**src/rtl/i2s_sample_fifo.sv**
```systemverilog
// First-word-fall-through stereo sample FIFO between the audio register file and the I2S serializer.
// Provides level/threshold status, sticky overflow/underrun flags and a synchronous software flush.
module i2s_sample_fifo #(
  parameter int FIFO_LEN_BITS = 4
) (
  input  logic                     clk,
  input  logic                     rst,
  input  logic                     flush,
  input  logic [47:0]              wr_data,
  input  logic                     wr_valid,
  output logic                     wr_ready,
  input  logic [FIFO_LEN_BITS:0]   fifo_threshold,
  output logic [FIFO_LEN_BITS:0]   fifo_level,
  output logic                     fifo_full,
  output logic                     fifo_empty,
  output logic                     fifo_low,
  output logic [47:0]              rd_data,
  output logic                     rd_valid,
  input  logic                     rd_ready,
  output logic                     overflow,
  output logic                     underrun
);

  localparam int DEPTH = 1 << FIFO_LEN_BITS;
  localparam int PW    = FIFO_LEN_BITS + 1;
  localparam logic [PW-1:0] DEPTH_LVL    = PW'(DEPTH);
  localparam logic [PW-1:0] DEPTH_M1_LVL = PW'(DEPTH - 1);

  logic [47:0]   mem [DEPTH];
  logic [PW-1:0] wr_ptr;
  logic [PW-1:0] rd_ptr;
  logic          push;
  logic          pop;

  // Pointers carry one extra wrap bit so full and empty are distinguishable by subtraction.
  assign fifo_level = wr_ptr - rd_ptr;
  assign fifo_full  = (fifo_level == DEPTH_LVL);
  assign fifo_empty = (fifo_level == '0);
  assign fifo_low   = (fifo_level < fifo_threshold);

  // One slot of margin: the producer's write strobe lags its sampling of wr_ready by a cycle.
  assign wr_ready = (fifo_level < DEPTH_M1_LVL) && !flush && !rst;
  assign rd_valid = !fifo_empty && !flush;
  assign rd_data  = mem[rd_ptr[FIFO_LEN_BITS-1:0]];

  assign push = wr_valid && !fifo_full && !flush;
  assign pop  = rd_valid && rd_ready;

  always_ff @(posedge clk) begin
    if (push) begin
      mem[wr_ptr[FIFO_LEN_BITS-1:0]] <= wr_data;
    end
  end

  always_ff @(posedge clk) begin
    if (rst || flush) begin
      wr_ptr   <= '0;
      rd_ptr   <= '0;
      overflow <= 1'b0;
      underrun <= 1'b0;
    end else begin
      if (push) begin
        wr_ptr <= wr_ptr + 1'b1;
      end
      if (pop) begin
        rd_ptr <= rd_ptr + 1'b1;
      end
      if (wr_valid && fifo_full) begin
        overflow <= 1'b1;
      end
      if (rd_ready && fifo_empty) begin
        underrun <= 1'b1;
      end
    end
  end

endmodule

```
**config.mk**
```make
export PLATFORM = ihp-sg13g2
export DESIGN_NAME = i2s_sample_fifo
export DESIGN_NICKNAME = d
export VERILOG_FILES = /design/src/rtl/i2s_sample_fifo.sv
export SDC_FILE = /design/constraint.sdc
export NUM_CORES = 1
export LEC_CHECK = 0
export BUFFER_PORTS_ARGS = -buffer_cell sg13g2_buf_4
export CORE_ASPECT_RATIO = 1.25
export CORE_MARGIN = 20
export CORE_UTILIZATION = 45
export DETAILED_ROUTE_END_ITERATION = 10
export PLACE_DENSITY = 0.62
export SYNTH_ARGS = -nofsm -noshare
export SYNTH_HDL_FRONTEND = slang
export SYNTH_SLANG_ARGS = --single-unit
```
**constraint.sdc**
```tcl
create_clock -name clk -period 1.75 [get_ports clk]
set_input_delay 0.35 -clock clk [delete_from_list [all_inputs] [get_ports clk]]
set_output_delay 0.35 -clock clk [all_outputs]
set_load 0.005 [all_outputs]
```
## Word level (Yosys, flattened, before mapping)

Memory sizes are Yosys's and may differ from the RTL's. A register that Yosys moved wholly into a read port is not among the register bits.
Index checks and enable logic that the tools add are counted.

- $lt $le $gt $ge: 2
- Equal/unequal tests: 1
- Muxes and demuxes: 4
- Reduce and logical (&&, ||, !) cells: 14
- Add/subtract/negate cells: 3

Operator list:

| kind | number |
|---|---|
| 5-bit by 1-bit adder with 5-bit output (second input constant) | 2 |
| 1-bit logical AND | 8 |
| 4-bit 2-to-1 mux | 2 |
| 5-bit == test (second input constant) | 1 |
| 5-bit zero test | 1 |
| 5-bit by 4-bit < comparator with 1-bit output (second input constant) | 1 |
| 5-bit < comparator | 1 |
| 5-bit subtractor | 1 |
| 1-bit zero test | 4 |
| 1-bit 2-to-1 mux | 2 |
| 1-bit logical OR | 1 |

- Logic and storage cells: 29
- Flip-flop bits (word level): 12
- Bits of input ports: 58
- RAM bits: 768
- Memories: 1
- Output and inout port bits: 60

Memory list:

| name | depth | bits a word | rd ports | clocked after Yosys merged registers in | write ports | line | RTL |
|---|---|---|---|---|---|---|---|
| mem | 16 | 48 | 1 | 1 | 1 | 29 | `logic [47:0] mem [DEPTH];` |

## Depth between registers and ports, before layout

- Depth after elaboration: 7
- Mapped depth: 14
- Gate-level depth less buffers: 8

## Least setup slack after synthesis

OpenSTA, ideal clock, no wires.

- Path kind: register -> output
- Start point: register (tool-made name)
- End point: output port rd_data[31]
- Setup slack: 111 ps
- Arrival time: 1,289 ps
- Cell stages (with the launch flop): 6
- Path through: dfrbpq_1 > buf_1 > buf_1 > buf_1 > mux4_1 > mux4_1

RTL lines:

| what | line | RTL |
|---|---|---|
| to (decl) | 17 | `output logic [47:0] rd_data,` |

## Final worst setup path

- Start point: register wr_ptr[1]
- End point: output port fifo_low

- Cells in the longest elaborated chain, start to end: 2

Ends and longest elaborated chain:

| what | line | RTL |
|---|---|---|
| from (decl) | 30 | `logic [PW-1:0] wr_ptr;` |
| from (signal assigned) | 63 | `wr_ptr <= wr_ptr + 1'b1;` |
| 5-bit subtractor | 36 | `assign fifo_level = wr_ptr - rd_ptr;` |
| 5-bit < comparator | 39 | `assign fifo_low = (fifo_level < fifo_threshold);` |
| to (decl) | 16 | `output logic fifo_low,` |

No other way between the ends.

==> flow_metrics.tcl <==
set metrics [dict create \
    fp-row-count 112 \
    synth.avg_cell_area_sq_um 30.37 \
    finalNetCount 3465 \
    detailedRoute.firstIterationViolations 791 \
    utilization 0.5897 \
    netlist-cell-type-count 31 \
    total_leakage_power_nw 4510 \
    synth-simple-area-share 0.01033 \
    grt.total_usage 0.08787 \
    synth_compound_area_frac 0.003141 \
    cpPeakStageDelay_ns 0.19 \
    cts_tree "done" \
    slew_violations 0 \
    horizontal_extent_of_the_die_microns 383.6 \
    detailroute.via_count 20250 \
    die_h_microns 469.5 \
    dr_wl_metal3_microns 53770 \
    wl_metal4_microns 514 \
    grt_first_pass_wirelength_microns 183200 \
    inserted_tap_cell_count 0 \
    startpoint_type "flip-flop" \
    grt_max_degree 17 \
    post-route-min-period_ns 1.991 \
    number_of_max_fanout_violations_in_the_final_report 1 \
    cts_root_buf "sg13g2_buf_16" \
    r2r_startpoint "rd_ptr[1]" \
    cell_breakdown_of_the_critical_path "nand2b_1, a221oi_1, buf_2, buf_1, or3_1, and2_2, nand2b_1, a22oi_1, or2_1, buf_8" \
    finalWirelength_microns 123200 \
    highest_layer "Metal4" \
    worst-slew-pin-transition_ns 0.3116 \
    synth_top_area_frac 0.5783 \
    detail-route-antenna-nets 0 \
    buffer_ports.inserted 117 \
    areaGrowthSynthToFinish_pct 29.01 \
    power_density_nw_per_um2 506.5 \
    clock-sinks 784 \
    cp-end-kind "output pin" \
    synth_flop_cell "sg13g2_dfrbpq_1" \
    die-area_sq_um 180100 \
    cap_viol_max_count 0 \
    layout_worst_path_cycle_share 1.138 \
    ioPinCount 118 \
    vdd_ir_drop_max_mv 10.73 \
    clock_latency_ns 0.36 \
    worstSetupStartpoint "wr_ptr[1]" \
    clk_pin_slew_ns 0.02 \
    setup_slack_ns -0.2411 \
    cts-buffers-inserted 115 \
    max_freq_mhz 502.2 \
    floorplan.initialDensity 0.4571 \
    regToRegSetupSlack_ns -0.14 \
    post_synth_main_area_contributors "sg13g2_dfrbpq_1 58%, sg13g2_mux2_1 21%, sg13g2_mux4_1 14%" \
    min_from "rd_ready" \
    critical_path.top_delay_family "simple AND/OR/NAND/NOR gates" \
    slowest_cp_cell "sg13g2_dfrbpq_2" \
    synth_xor_area_frac 0.003715 \
    main_combinational_cell_family_by_area_after_synthesis "multiplexers" \
    finalHoldViolations 0 \
    dp_hpwl_microns 91210 \
    synthesis.area_sq_um 66410 \
    number_of_global_route_vias_before_repair 22620 \
    top_fanout_value_on_the_critical_path 4 \
    drive_above_1_share 0.1591 \
    antenna_found_initial 0 \
    htree_levels 4 \
    finalSetupViolCount 475 \
    crit_required_ns 1.40 \
    clock_tree.buffer_depth 3 \
    average_wire_per_cell_in_the_routed_design_microns 36.03 \
    failed_checks "max-fanout violations, negative setup slack" \
    number_of_buffers_inserted_for_hold_repair_after_clock_tree_synthesis 0 \
    worstPathArrival_ns 1.64 \
    ys_warn_count 1 \
    timing.critical_path.to "fifo_low" \
    gp_congestion 0.4862 \
    crit-reg2reg-capture "mem[14][24]" \
    drc 0 \
    timing.clock.skew_ns 0.01051 \
    timing.critical_path.depth 10 \
    status "finished with violations" \
    timing_worst_setup_path_type "flip-flop to output pin" \
    inserted_diodes 0 \
    slew-limit-headroom 0.8757 \
    min_path_type "input port to flip-flop" \
    worst-r2r-cell-count 15 \
    rsz_0062_raised_after_global_routing "true" \
    cp.buffers_inverters 3 \
    drt-pass1-iter-count 4 \
    floorplan.core_area_sq_um 145300 \
    wirelength_metal2_microns 68890 \
    post_synth_inst_count 2187 \
    synthDominantAreaCellType "sg13g2_dfrbpq_1" \
    total_power_mw 43.40 \
    yosys-mux-area-fraction 0.3475 \
    vias_per_cell 5.921 \
    overflow 0 \
    yosys_register_bits 784 \
    synth.yosys.seq_area_share 0.5783 \
    path_common_cell "sg13g2_nand2b_1" \
]
[per-layer routing]
metal	global-route usage	vias up
Metal4	0.0001387	0
Metal2	0.2180	9499
Metal3	0.1406	83
Metal1	-	10660
Metal5	0	-
[worst reg2reg max path, delay by kind of cell (launching register included)]
family	cells	stage delay, ns
buf+inv	8	0.71
xor+xnor	1	0.11
simple gates	4	0.48
compound gates	1	0.12
flops	1	0.18
mux	1	0.16
[synth_stat cells (all sizes together) (5+ instances only)]
library cell / instances
a21o: 5
nor2: 26
nand2b: 7
and2: 5
dfrbpq: 784
xnor2: 10
nand2: 6
nand3: 14
mux2: 768
inv: 11
nor2b: 6
mux4: 240
a21oi: 6
buf: 268
xor2: 7
o21ai: 6
[flip-flops by register name, summed over array words and instances, names as in the netlist, named ones only]
register  count
underrun      1
wr_ptr        5
rd_ptr        5
mem         768
overflow      1
[cell usage in the layout (no fill, tap or decap), drive strengths merged]
cell	n
nand3	14
and4	1
nand3b	2
inv	11
xnor2	10
nor2	26
and2	5
nand4	2
mux2	768
xor2	7
nand2b	7
or3	2
nor3	3
a221oi	1
a21o	5
a22oi	2
or2	3
or4	1
mux4	240
nand2	6
buf	717
dfrbpq	784
o21ai	6
a21oi	6
nor2b	6
tiehi	784
[cells by family (layout without fill, tap and decap cells)]
kind of cell	count (synthesis)	in the layout
other	1	784
flip-flops	784	784
XOR/XNOR	17	17
AO/OA/AOI/OAI	20	20
AND/OR/NAND/NOR	78	78
multiplexers	1008	1008
buffers and inverters	279	728
[metrics by stage]
step                      std cells  area [sq um]  TNS, ns  hold slack [ns]  setup WS (ns)
final                          3419         85680   -29.40           0.1733        -0.2411
after global routing           3419         85680  -118.57          0.08938        -0.3683
after CTS                      3354         82960   -9.924          0.08041        -0.2465
after detailed placement       3187         74970   -5.750           0.2809       -0.07440
after global placement         3187         74970   -7.403           0.2771       -0.07785
after floorplan                2970         72100        0           0.2693         0.1114
[area by class of cell]
| cell class | count | area, sq um |
|---|---|---|
| fillers | 6731 | 59620 |
| flip-flops and latches | 784 | 38410 |
| multi-input cells | 1123 | 24270 |
| repair buffers | 588 | 11400 |
| clock buffers | 129 | 5851 |
| tie cells | 784 | 5690 |
| inverters | 11 | 59.88 |
[report_power, final]
group / switching, mW / internal [mW]
clock: 5.36 / 10.7
sequential: 0.215 / 25.1
combinational: 0.861 / 1.22
[worst min path at each step]
stage | to | cells after the start
2_1_floorplan | overflow | 2
3_3_place_gp | overflow | 2
3_5_place_dp | underrun | 2
4_1_cts | underrun | 3
5_1_grt | underrun | 3
6_report | underrun | 3
[what timing repair did]
| action | 4_1_cts | 5_1_grt |
|---|---|---|
| setup buffers | 38 | 70 |
| pin swaps | 13 | 21 |
| resized for setup | 186 | 182 |
| endpoints found under the setup margin | 429 | 687 |
No activity file was read; power rests on OpenSTA's default activity.
